## src/rtl/alu_issue_ctrl.sv

```systemverilog
// Purpose: register-file front end that feeds the 8-bit ALU and writes its result back.
// Latency: accept on edge T, ALU settles at T+1, writeback and flag capture on the closing edge of T+2.
// Backpressure: instr_ready is low in EXEC and WB, so one instruction is accepted every 3 cycles.
module alu_issue_ctrl #(
    parameter int DATA_W  = 8,
    parameter int REG_CNT = 4
) (
    input  logic              clk,
    input  logic              rst,
    input  logic              instr_valid,
    output logic              instr_ready,
    input  logic [9:0]        instr,
    input  logic              ld_en,
    input  logic [1:0]        ld_addr,
    input  logic [DATA_W-1:0] ld_data,
    input  logic [1:0]        rd_addr,
    output logic [DATA_W-1:0] rd_data,
    output logic [DATA_W-1:0] alu_a,
    output logic [DATA_W-1:0] alu_b,
    output logic [3:0]        alu_op,
    input  logic [DATA_W-1:0] alu_result,
    input  logic              alu_c,
    input  logic              alu_z,
    input  logic              alu_n,
    input  logic              alu_ov,
    output logic              flag_c,
    output logic              flag_z,
    output logic              flag_n,
    output logic              flag_ov,
    output logic              done,
    output logic              err
);

    localparam logic [1:0] S_IDLE = 2'd0;
    localparam logic [1:0] S_EXEC = 2'd1;
    localparam logic [1:0] S_WB   = 2'd2;

    // Highest defined opcode (DEC B); everything above it is illegal.
    localparam logic [3:0] OP_LAST = 4'd8;

    logic [1:0]        state;
    logic [1:0]        dst_q;
    logic [DATA_W-1:0] regs [REG_CNT];
    logic              accept;
    logic              in_wb;
    logic              op_legal;

    assign instr_ready = (state == S_IDLE);
    assign accept      = instr_valid && instr_ready;
    assign in_wb       = (state == S_WB);
    assign done        = in_wb;
    // alu_op is held from accept, so legality is judged on the latched opcode.
    assign op_legal    = (alu_op <= OP_LAST);
    assign rd_data     = regs[rd_addr];

    // Sequence each instruction through EXEC and WB before offering ready again.
    always_ff @(posedge clk or posedge rst) begin
        if (rst) begin
            state <= S_IDLE;
        end else begin
            case (state)
                S_IDLE:  state <= accept ? S_EXEC : S_IDLE;
                S_EXEC:  state <= S_WB;
                S_WB:    state <= S_IDLE;
                default: state <= S_IDLE;
            endcase
        end
    end

    // Capture operands, opcode and destination on accept; they stay put until the next accept.
    always_ff @(posedge clk or posedge rst) begin
        if (rst) begin
            alu_a  <= '0;
            alu_b  <= '0;
            alu_op <= '0;
            dst_q  <= '0;
        end else if (accept) begin
            alu_a  <= regs[instr[3:2]];
            alu_b  <= regs[instr[1:0]];
            alu_op <= instr[9:6];
            dst_q  <= instr[5:4];
        end
    end

    // Register file: direct loads at any time; a legal writeback to the same register overrides the load.
    always_ff @(posedge clk or posedge rst) begin
        if (rst) begin
            for (int i = 0; i < REG_CNT; i++) begin
                regs[i] <= '0;
            end
        end else begin
            if (ld_en) begin
                regs[ld_addr] <= ld_data;
            end
            if (in_wb && op_legal) begin
                regs[dst_q] <= alu_result;
            end
        end
    end

    // Flags follow the ALU on legal writebacks; err latches illegal ops until the next legal one.
    always_ff @(posedge clk or posedge rst) begin
        if (rst) begin
            flag_c  <= 1'b0;
            flag_z  <= 1'b0;
            flag_n  <= 1'b0;
            flag_ov <= 1'b0;
            err     <= 1'b0;
        end else if (in_wb) begin
            if (op_legal) begin
                flag_c  <= alu_c;
                flag_z  <= alu_z;
                flag_n  <= alu_n;
                flag_ov <= alu_ov;
                err     <= 1'b0;
            end else begin
                err     <= 1'b1;
            end
        end
    end

endmodule

```

## config.mk

```make
export PLATFORM = asap7
export DESIGN_NAME = alu_issue_ctrl
export DESIGN_NICKNAME = d
export VERILOG_FILES = /design/src/rtl/alu_issue_ctrl.sv
export SDC_FILE = /design/constraint.sdc
export NUM_CORES = 1
export LEC_CHECK = 0
export BUFFER_PORTS_ARGS = -buffer_cell BUFx2_ASAP7_75t_R
export CAP_MARGIN = 0
export CELL_PAD_IN_SITES_DETAIL_PLACEMENT = 1
export CELL_PAD_IN_SITES_GLOBAL_PLACEMENT = 1
export CORE_ASPECT_RATIO = 0.9
export CORE_UTILIZATION = 49
export CORNER = TC
export DETAILED_ROUTE_END_ITERATION = 8
export GPL_TIMING_DRIVEN = 1
export PLACE_DENSITY = 0.85
export SETUP_SLACK_MARGIN = 10.0
export SLEW_MARGIN = 5
export SYNTH_ARGS = -nofsm -noshare
export SYNTH_HDL_FRONTEND = slang
export SYNTH_SLANG_ARGS = --single-unit
```

## constraint.sdc

```tcl
# times in ps, capacitances in fF
create_clock -name clk -period 450 [get_ports clk]
set_clock_uncertainty 15 [all_clocks]
set_input_delay 90 -clock clk [delete_from_list [all_inputs] [get_ports clk]]
set_output_delay 90 -clock clk [all_outputs]
set_load 0.5 [all_outputs]
```

Word-level counts from Yosys, hierarchy flattened
Cells that the tools add are included.
Widths: inputs -> output; s select.
{"block": "op_classes", "reduce_logical": 6, "n_lt_le_gt_ge": 8, "n_mux": 20, "bitwise_logic": 5, "n_eq_ne": 2}
{"op": "$bwmux 32", "count": 2}
{"op": "$mux 32", "count": 2}
{"op": "$mux 8", "count": 8}
{"op": "$bmux 8 s2", "count": 3}
{"op": "$demux 8 s2", "count": 2}
{"op": "$ge 3x3->1 const B", "count": 5}
{"op": "$not 2->3", "count": 5}
{"op": "$lt 3x1->1 const B", "count": 2}
{"op": "$le 4x4->1 const B", "count": 1}
{"op": "$logic_and 1x1->1", "count": 4}
{"op": "$pmux 2 s2", "count": 1}
{"op": "$eq 2x1->1 const B", "count": 1}
{"op": "$eq 2x2->1 const B", "count": 1}
{"op": "$logic_not 2->1", "count": 1}
{"op": "$mux 1", "count": 2}
{"op": "$reduce_and 2->1", "count": 1}
{"block": "totals", "inputBits": 38, "register_bits": 61}

Logic depth before layout (Yosys ltp)
Gate-level depths: netlist (run 1).
{"block": "logic_depth", "depth_word": 9, "mapped_depth": 7}

Worst setup path before layout (run 1)
No wires, ideal clock.
{"block": "synth_path", "path_type": "input-to-output", "from": "in rd_addr[0]", "to": "out rd_data[0]", "path_buffers": 1, "setup_slack_ps": 146.7, "arrival_time_ps": 198.3, "required_time_ps": 345.0, "stages": 4, "path_cell_list": "BUFx2 -> INVx1 -> OA211x2 -> AO21x1"}
{"block": "synth_between", "elab_chain_len": 4}
{"item": "from (decl)", "line_no": "16", "text": "input logic [1:0] rd_addr,"}
{"item": "$not 2->3 (not written as such)", "line_no": "54", "text": "assign rd_data = regs[rd_addr];"}
{"item": "$bmux 8 s2", "line_no": "54"}
{"item": "$mux 8 (not written as such) (2 in series)", "line_no": "54"}
{"item": "to (decl)", "line_no": "17", "text": "output logic [DATA_W-1:0] rd_data,"}
Every way passes these cells. The select of a mux whose other input is x is not followed.

Final worst setup path (run 1)
{"block": "layout_path", "from": "in rd_addr[1]", "to": "out rd_data[2]"}
The elaborated chain is that of the path after synthesis.

==> results of run 1 <==
==> worst register-to-register path, stage delays in order (launching register included) <==
cell and delay (ps):
DFFASRHQNx1 89, AND2x4 37, NAND2x2 42, INVx2 57
OR2x2 40, OA21x2 18
==> power groups by stage <==
stage / registers, mW / clock network (mW) / logic, mW
after global routing: 0.265 / 0.132 / 0.269
after floorplan: 0.255 / 0 / 0.201
after detailed placement: 0.265 / 0 / 0.254
after CTS: 0.261 / 0.125 / 0.256
after global placement: 0.264 / 0 / 0.249
final: 0.262 / 0.125 / 0.255
==> area by class of cell <==
| cell class | count | area [um2] | area share (%) |
|---|---|---|---|
| multi-input cells | 295 | 29.6 | 43.5 |
| flip-flops and latches | 61 | 23.1 | 33.9 |
| repair buffers | 74 | 5.42 | 7.96 |
| inverters | 76 | 3.40 | 4.98 |
| tie cells | 61 | 2.67 | 3.91 |
| well taps | 76 | 2.22 | 3.25 |
| clock buffers | 15 | 1.72 | 2.52 |
==> synth_stat cells (all sizes together) <==
cell       instances  area share (%)
INV               76             5.8
DFFASRHQN         61              40
OA21              59              10
NAND2             52             8.1
OA211             40             8.0
AO21              32             4.8
OR3               28             4.2
BUF               27             4.0
AND4              25             4.4
OR2               18             2.7
AND3               9             1.3
NOR2               9             1.3
AO221              8             2.0
AOI21              8             1.6
AND2               2            0.40
AND5               2            0.40
NAND3              2            0.77
AO31               1            0.40
TIEHI              1           0.075
==> metrics by stage <==
step           utilization [%]  power (mW)  setup slack, ps
2_1_floorplan                -       0.457              147
3_3_place_gp              56.6       0.513             88.4
6_report                  58.0       0.642             82.7
3_5_place_dp              56.6       0.520             84.9
5_1_grt                   58.0       0.666             74.9
4_1_cts                   58.0       0.643             84.9
==> layout by cell type (no fill, tap or decap), types with 3 or more instances in the layout <==
cell,count
AND3x1,9
AND4x1,24
AO21x1,32
AO221x1,8
AOI21x1,8
BUFx2,75
BUFx4,9
DFFASRHQNx1,61
INVx1,73
NAND2x1,49
NAND2x2,3
NOR2x1,9
OA211x2,40
OA21x2,59
OR2x2,18
OR3x1,28
TIEHIx1,61
==> layer usage <==
metal  GRT usage [%]  up-vias  wire length (um)
M1                 -     1752                 -
M2              25.0     2638               534
M3              20.5      276               663
M4              2.81       49               139
M5              3.25        0                47
M6                 0        0                 0
M7                 0        -                 0
==> registers in the layout, indices dropped and copies added (netlist names), 2 cells and up <==
signal,count
dst_q,2
alu_op,4
regs,32
state,2
alu_a,8
alu_b,8
==> cells by family (layout without fill, tap and decap cells) <==
logic type | count (synthesis) | in the layout | synth area share [%]
AOI/OAI and AO/OA | 148 | 148 | 27.0
buffers and inverters | 103 | 165 | 9.75
other | 1 | 61 | 0.0748
and+or+nand+nor | 147 | 147 | 23.6
DFF | 61 | 61 | 39.5
==> worst max-delay path by stage <==
stage	from	end	slack [ps]
after floorplan	rd_addr[0]	rd_data[0]	147
after global placement	rd_addr[1]	rd_data[4]	88
after detailed placement	rd_addr[1]	rd_data[2]	85
after CTS	rd_addr[1]	rd_data[2]	85
after global routing	rd_addr[1]	rd_data[2]	75
final	rd_addr[1]	rd_data[2]	83
==> flow_summary_export.csv, run 1 <==
group,metric,value,unit
run_status,run_status,"complete, no violations",
placement,dp_cells,643,
clocking,clock_latency,62,ps
power_and_ir_drop,seqPwrFrac,40.8,%
worst_setup_path,cp_cell_sequence,"BUFx2 -> NAND2x1 -> OA211x2 -> AO21x1 -> BUFx2",
clocking,cts_root_buffer,"BUFx4",
routing,num_vias,4715,
cells_and_area,diodes,0,
global_route,grt_remaining_overflow,0,
power_and_ir_drop,clockPowerShare,19.5,%
power_and_ir_drop,p_per_area,9410,nW/um2
power_and_ir_drop,power.leakage,45.7,nW
sta,worst_slew_pin_slew,138,ps
routing,viasPerCell,7.17,
die,initial_core_util,49.8,%
logic_synthesis,synth_area,58.5,um2
worst_setup_path,crit_path_top_delay_cell,"BUFx2",
sta,rsz0062_at_grt,"false",
clocking,ctsResizeCount,0,
clocking,cts_hold_buf,0,
global_route,grt_pass1_wl,2200,um
clocking,cts-htree-levels,3,
cells_and_area,fin_nets,616,
cells_and_area,drive_above_1_share,37.3,%
power_and_ir_drop,p_switching,0.212,mW
routing,avgRoutedWirePerCell,2.10,um
worst_setup_path,reg2reg_depth,5,
worst_setup_path,ff2ff_setup_slack,148,ps
sta,fin_tns_setup,0,ps
power_and_ir_drop,p_sw_share,33.0,%
logic_synthesis,syn_inst,460,
clocking,clkTransAtPathRegs,20,ps
clocking,cts_tree,"done",
power_and_ir_drop,ir_drop,2.47,mV
routing,antenna_left,0,
clocking,cts_setup_buffers,0,
placement,port-buffer-count,72,
worst_setup_path,crit_family,"buffers and inverters",
placement,placed_cell_area,66.5,um2
worst_setup_path,path_common_cell,"BUFx2",
sta,finalHoldViolCount,0,
worst_setup_path,worstSetupPathType,"in -> out",
worst_setup_path,r2r-start,"state[0]$_DFF_PP0_",
routing,drtIter0Drc,159,
global_route,grt_max_degree,46,
cells_and_area,stdcell_area,68.2,um2
worst_setup_path,path_max_fanout,32,
cells_and_area,nFillCells,925,
sta,hold_ws,21.6,ps
logic_synthesis,seq_area_frac_synth,39.5,%
logic_synthesis,synth_cell_types,27,
clocking,numCtsBuffers,9,
flow_run,drv_cap,0,
placement,place.detailed.hpwl,1050,um
sta,setup_viol,0,
sta,fmax,2720,MHz
sta,finalCritPeriodShare,81.6,%
cells_and_area,layoutNonFillerInstCount,658,
die,ioPinCount,73,
die,core_area,117,um2
logic_synthesis,ys_ff_latch,61,
logic_synthesis,yosys_warnings,1,
worst_setup_path,r2r_end,"dst_q[0]$_DFFE_PP0P_",
routing,drc,0,
logic_synthesis,syn_avg_cell_area,0.127,um2
worst_setup_path,crit_arrival,262,ps
power_and_ir_drop,p_comb_share,39.7,%
power_and_ir_drop,p_int,0.430,mW
clocking,cts_sinks,61,
worst_setup_path,worst_setup_path_end_kind,"output port",
clocking,ctsLongestPathBuffers,2,
worst_setup_path,start_kind,"input pin",
routing,dr.pass1.iters,3,
worst_setup_path,cp_num_buf_inv,2,
die,die_y,12.4,um
die,dieArea,167,um2
die,die_w,13.5,um
worst_setup_path,worst-path-stages,5,
worst_setup_path,cpPeakStageDelay,64,ps
sta,slew-limit-headroom,56.9,%
min_path,hold_class,"in -> async",
placement,place_congestion,0.536,
global_route,first_global_vias,4461,
routing,routed_wl,1380,um
cells_and_area,areaGrowthSynthToFinish,16.6,%
sta,drv_slew,0,
global_route,grt_use_total,10.5,%
worst_setup_path,worstPathRequired,345,ps
die,num_rows,38,
sta,fin_crit,367,ps
Note: power is estimated with default switching activity, not from simulation.
==> run 2, diff against run 1 <==
CORE_UTILIZATION = 41   (was 49)
PLACE_DENSITY = 0.76   (was 0.85)
clock period = 330 ps   (was 450 ps; I/O delays follow)
==> run 2 against run 1 <==
  * Critical path depth fell by 1
  * Non-clock buffer count rose by 20
  * Sequential power rose by 33%
  * Count of clock-buffer cells in the layout fell by 2
  * Worst hold slack got worse by 13 ps
  * Total power rose by 37%
  * Critical endpoint is now rd_data[3]
  * Largest power group is now combinational logic
==> flow_summary_export.csv, run 2 (synthesized netlist as in run 1, its figures left out) <==
group,metric,value,unit
run_status,run_status,"complete, no violations",
routing,viasPerCell,6.94,
die,num_rows,41,
worst_setup_path,path_max_fanout,4,
clocking,clkTransAtPathRegs,22,ps
routing,dr_wl_m3,655,um
sta,setup_viol,0,
sta,fin_crit,312,ps
placement,place.detailed.hpwl,1110,um
min_path,hold_class,"in -> reg",
worst_setup_path,cp_num_buf_inv,1,
global_route,first_global_vias,4460,
sta,finalCritPeriodShare,94.5,%
sta,drv_slew,0,
clocking,clock_latency,63,ps
routing,dr.pass1.iters,4,
sta,fmax,3210,MHz
clocking,cts_tree,"done",
sta,fin_tns_setup,0,ps
worst_setup_path,worstPathRequired,249,ps
die,initial_core_util,42.2,%
die,ioPinCount,73,
cells_and_area,largest_reg_flops,32,
worst_setup_path,crit_path_top_delay_cell,"DFFASRHQNx1",
global_route,grt_remaining_overflow,0,
worst_setup_path,worstSetupPathType,"reg -> out",
sta,rsz0062_at_grt,"false",
clocking,cts-htree-levels,3,
cells_and_area,diodes,0,
sta,slew-limit-headroom,57.1,%
power_and_ir_drop,power.leakage,47.8,nW
sta,finalHoldViolCount,0,
cells_and_area,areaGrowthSynthToFinish,19.9,%
clocking,ctsLongestPathBuffers,2,
worst_setup_path,crit_arrival,231,ps
routing,antenna_left,0,
die,die_y,13.3,um
cells_and_area,drive_above_1_share,39.5,%
sta,worst_slew_pin_slew,137,ps
routing,num_vias,4756,
worst_setup_path,cp_cell_sequence,"NOR2x1 -> AO21x1 -> AO21x1 -> BUFx2",
worst_setup_path,cpPeakStageDelay,81,ps
placement,port-buffer-count,72,
cells_and_area,largest_register,"regs",
power_and_ir_drop,finalPower,0.882,mW
clocking,cts_root_buffer,"BUFx4",
cells_and_area,fin_nets,636,
routing,drtIter0Drc,110,
worst_setup_path,start_kind,"register",
die,dieArea,194,um2
routing,drc,0,
global_route,grt_pass1_wl,2240,um
die,core_area,139,um2
power_and_ir_drop,p_per_area,12600,nW/um2
cells_and_area,top_regs,"regs: 32 flops, alu_a: 8 flops, alu_b: 8 flops",
routing,routed_wl,1440,um
placement,place_congestion,0.550,
global_route,grt_max_degree,46,
cells_and_area,layout_commonest_cell,"BUFx2",
routing,wl_m4,107,um
power_and_ir_drop,ir_drop,3.95,mV
routing,wl_m2,625,um
flow_run,drv_cap,0,
cells_and_area,layout_common_cells,"BUFx2 (76), INVx1 (73), DFFASRHQNx1 (61), TIEHIx1 (61), OA21x2 (59)",
clocking,numCtsBuffers,9,
die,die_w,14.6,um
worst_setup_path,path_common_cell,"AO21x1",
routing,avgRoutedWirePerCell,2.10,um
global_route,grt_use_total,9.10,%
clocking,cts_sinks,61,
worst_setup_path,worst_setup_path_end_kind,"output port",
worst_setup_path,crit_family,"flip-flops",
run 2: cell count changes in the layout (fill, tap and decap cells not counted), sizes merged:
cell,previous run,this run
BUF,89,107
INV,76,79
run 2: metal layers:
layer | GRT usage (%) | up-vias | part of all wire (%)
M1 | - | 1794 | -
M6 | 0 | 0 | 0
M3 | 17.2 | 254 | 45
M4 | 2.15 | 54 | 7.4
M7 | 0 | - | 0
M5 | 3.25 | 0 | 3.6
M2 | 22.2 | 2654 | 43
run 2: report_power, final:
part / internal, mW / total [mW] / switching [mW]
Clock: 0.0741 / 0.158 / 0.0844
Combinational: 0.210 / 0.375 / 0.165
Sequential: 0.299 / 0.348 / 0.0496
run 2: metrics by stage:
step / instance area, um2 / cells / utilization (%) / setup slack (ps) / hold slack (ps)
3_5_place_dp: 67.5 / 657 / 48.7 / 25.3 / 57.7
5_1_grt: 70.1 / 685 / 50.6 / 10.3 / 3.03
4_1_cts: 69.2 / 674 / 49.9 / 14.1 / 6.21
2_1_floorplan: 61.1 / 520 / - / 74.7 / 56.2
3_3_place_gp: 67.5 / 657 / 48.7 / 28.9 / 56.7
6_report: 70.1 / 685 / 50.6 / 18.0 / 8.21
run 2: layout make-up:
cell class	instances	area, um2
clock buffers	13	1.34
clock inverters	3	0.233
fillers	989	68.6
inverters	76	3.40
multi-input cells	295	29.6
flip-flops and latches	61	23.1
well taps	82	2.39
tie cells	61	2.67
repair buffers	94	7.33
run 2: timing repair:
action,4_1_cts,5_1_grt
hold endpoints to repair,7,0
hold buffers,1,0
setup endpoints to repair,0,7
setup buffers,0,11
gates resized for setup,0,0
run 2: path summary, 6_finish.rpt:
kind | startpoint | end | slack (ps) | cells after the start
setup / recovery | regs[19]$_DFF_PP0_ | rd_data[3] | 18 | 4
hold / removal | instr[8] | alu_op[2]$_DFFE_PP0P_ | 8 | 2
setup reg to reg | state[1]$_DFF_PP0_ | regs[29]$_DFF_PP0_ | 49 | 4
hold reg to reg | alu_a[1]$_DFFE_PP0P_ | alu_a[1]$_DFFE_PP0P_ | 57 | 2
max in group asynchronous | rst | regs[23]$_DFF_PP0_ | 196 | 4
min in group asynchronous | rst | alu_b[1]$_DFFE_PP0P_ | 15 | 3
==> run 3, diff against run 2 <==
ABC_AREA = 1   (was unset)
CORE_UTILIZATION = 42   (was 41)
==> run 3 against run 2 <==
  * Fmax rose by 0.84%
  * Largest power group unchanged
  * Largest cell class unchanged
  * Combinational power rose by 17%
  * Highest routed layer unchanged
  * Register-to-register slack improved by 6 ps
==> flow_summary_export.csv, run 3 <==
group,metric,value,unit
cells_and_area,final-seq-area,23.1,um2
sta,finalCritPeriodShare,93.8,%
worst_setup_path,cp_cell_sequence,"AO21x1 -> AO21x1 -> NAND2x1 -> BUFx2",
cells_and_area,top_regs,"regs: 32 flops, alu_a: 8 flops, alu_b: 8 flops",
logic_synthesis,syn_inst,549,
clocking,numCtsBuffers,9,
sta,drv_slew,0,
worst_setup_path,crit_family,"flip-flops",
sta,worst_slew_pin_slew,137,ps
clocking,cts_sinks,61,
cells_and_area,largest_reg_flops,32,
sta,hold_ws,7.05,ps
die,ioPinCount,73,
die,die_y,14.2,um
worst_setup_path,worstPathRequired,249,ps
clocking,cts_tree,"done",
placement,port-buffer-count,72,
cells_and_area,drive_above_1_share,18.1,%
die,dieArea,222,um2
clocking,cts-htree-levels,3,
routing,drtIter0Drc,66,
clocking,clock_latency,63,ps
cells_and_area,diodes,0,
global_route,first_global_vias,4976,
placement,place.detailed.hpwl,1220,um
logic_synthesis,synth_top_area_share,33.1,%
clocking,cts_setup_buffers,0,
cells_and_area,fin_nets,704,
worst_setup_path,worst_setup_path_end_kind,"output port",
worst_setup_path,worstSetupPathType,"reg -> out",
power_and_ir_drop,power.leakage,47.5,nW
routing,wl_m4,101,um
sta,fin_tns_setup,0,ps
routing,drc,0,
worst_setup_path,crit_arrival,228,ps
sta,fin_ws,20.6,ps
placement,place_congestion,0.564,
worst_setup_path,cp_num_buf_inv,1,
logic_synthesis,seq_area_frac_synth,33.1,%
clocking,cts_hold_buf,0,
sta,rsz0062_at_grt,"false",
logic_synthesis,async_flop_share,100,%
logic_synthesis,yosys_warnings,1,
cells_and_area,nFillCells,1175,
logic_synthesis,synth_flop_cell,"DFFASRHQNx1",
worst_setup_path,start_kind,"register",
flow_run,drv_cap,0,
logic_synthesis,synth_commonest_cells,"NAND2x1 (94), AO21x1 (86), INVx1 (72)",
sta,fin_crit,309,ps
global_route,grt_pass1_wl,2540,um
routing,avgRoutedWirePerCell,2.06,um
routing,num_vias,5030,
logic_synthesis,synth_cell_types,21,
routing,antenna_left,0,
clocking,cts_root_buffer,"BUFx4",
cells_and_area,largest_register,"regs",
sta,setup_viol,0,
routing,dr.pass1.iters,4,
die,die_w,15.6,um
die,num_rows,45,
cells_and_area,layout_common_cells,"NAND2x1 (94), AO21x1 (86), BUFx2 (75), INVx1 (71)",
clocking,clkTransAtPathRegs,21,ps
cells_and_area,layout_commonest_cell,"NAND2x1",
sta,fmax,3230,MHz
worst_setup_path,cpPeakStageDelay,78,ps
routing,wl_m2,641,um
logic_synthesis,synthTopCellsByArea,"DFFASRHQNx1 (33%), NAND2x1 (12%), NAND3x1 (11%)",
sta,slew-limit-headroom,57.3,%
cells_and_area,multi_input_area,39.7,um2
routing,dr_wl_m3,776,um
worst_setup_path,path_common_cell,"AO21x1",
worst_setup_path,path_max_fanout,4,
global_route,grt_remaining_overflow,0,
die,initial_core_util,42.4,%
clocking,ctsLongestPathBuffers,2,
min_path,hold_class,"in -> reg",
global_route,grt_max_degree,62,
logic_synthesis,yosysMostFrequentCell,"NAND2x1",
run_status,run_status,"complete, no violations",
routing,routed_wl,1570,um
logic_synthesis,synth_top_area_cell,"DFFASRHQNx1",
global_route,grt_use_total,9.20,%
logic_synthesis,syn_avg_cell_area,0.127,um2
logic_synthesis,synth_area,69.9,um2
logic_synthesis,ys_ff_latch,61,
sta,finalHoldViolCount,0,
worst_setup_path,crit_path_top_delay_cell,"DFFASRHQNx1",
power_and_ir_drop,ir_drop,2.69,mV
die,core_area,165,um2
cells_and_area,areaGrowthSynthToFinish,14.2,%
routing,viasPerCell,6.62,
placement,dp_slack,30.9,ps
power_and_ir_drop,p_per_area,12100,nW/um2
## run 3: cell count changes after synthesis, moves of 8 or more
cell     change
AND3x1       -8
AND4x1      -24
AO21x1      +54
AO221x1      -8
AOI21x1     +26
NAND2x1     +45
NAND3x1     +48
NOR2x1      +30
OA211x2     -40
OA21x2      -59
OAI21x1     +53
OR2x2       -18
OR3x1       -28
## run 3: per-stage QoR
stage	util, %	instances	power (mW)	instance area (um2)
2_1_floorplan	-	609	0.720	72.5
3_3_place_gp	47.5	745	0.812	78.2
3_5_place_dp	47.5	745	0.821	78.2
4_1_cts	48.4	760	0.976	79.8
5_1_grt	48.4	760	1.01	79.8
6_report	48.4	760	0.969	79.8
## run 3: cell families (layout without fill, tap and decap cells)
group                  Yosys count  in the layout  share of synthesized area, %
other                            1             61                        0.0626
buffers and inverters          117            178                          10.0
AOI/OAI and AO/OA              173            173                          25.3
and+or+nand+nor                197            197                          31.5
DFF                             61             61                          33.1
## run 3: final timing paths
check                                        start              endpoint  slack [ps]  cells past startpoint
worst max-delay path            regs[24]$_DFF_PP0_            rd_data[0]          21                      4
worst min-delay path                      instr[4]  dst_q[0]$_DFFE_PP0P_           7                      2
worst max register to register  state[1]$_DFF_PP0_    regs[28]$_DFF_PP0_          55                      6
worst min register to register  flag_c$_DFFE_PP0P_    flag_c$_DFFE_PP0P_          42                      1
max in group asynchronous                      rst    regs[29]$_DFF_PP0_         242                      3
min in group asynchronous                      rst  alu_b[2]$_DFFE_PP0P_          14                      3
## run 3: power breakdown
part           internal (mW)  total, mW  switching, mW
Combinational          0.180      0.438          0.258
Sequential             0.299      0.374         0.0753
Clock                 0.0790      0.157         0.0778
Total                  0.558      0.969          0.411
## run 3: final cells by class
cell class | count | area share [%]
clock buffers | 14 | 1.86
clock inverters | 1 | 0.0914
inverters | 78 | 4.44
multi-input cells | 370 | 49.8
flip-flops and latches | 61 | 29.0
well taps | 90 | 3.29
tie cells | 61 | 3.34
repair buffers | 85 | 8.22
## run 3: metal layers
metal	GRT usage (%)	vias up	part of all wire, %
M1	-	1928	-
M6	0	0	0
M7	0	-	0
M4	2.08	53	6.4
M2	21.1	2809	41
M3	18.8	240	49
M5	2.78	0	3.2
## run 3: what timing repair did
item	in CTS	in global routing
resized for setup	0	1
hold endpoints to repair	0	0
setup endpoints to repair	0	1
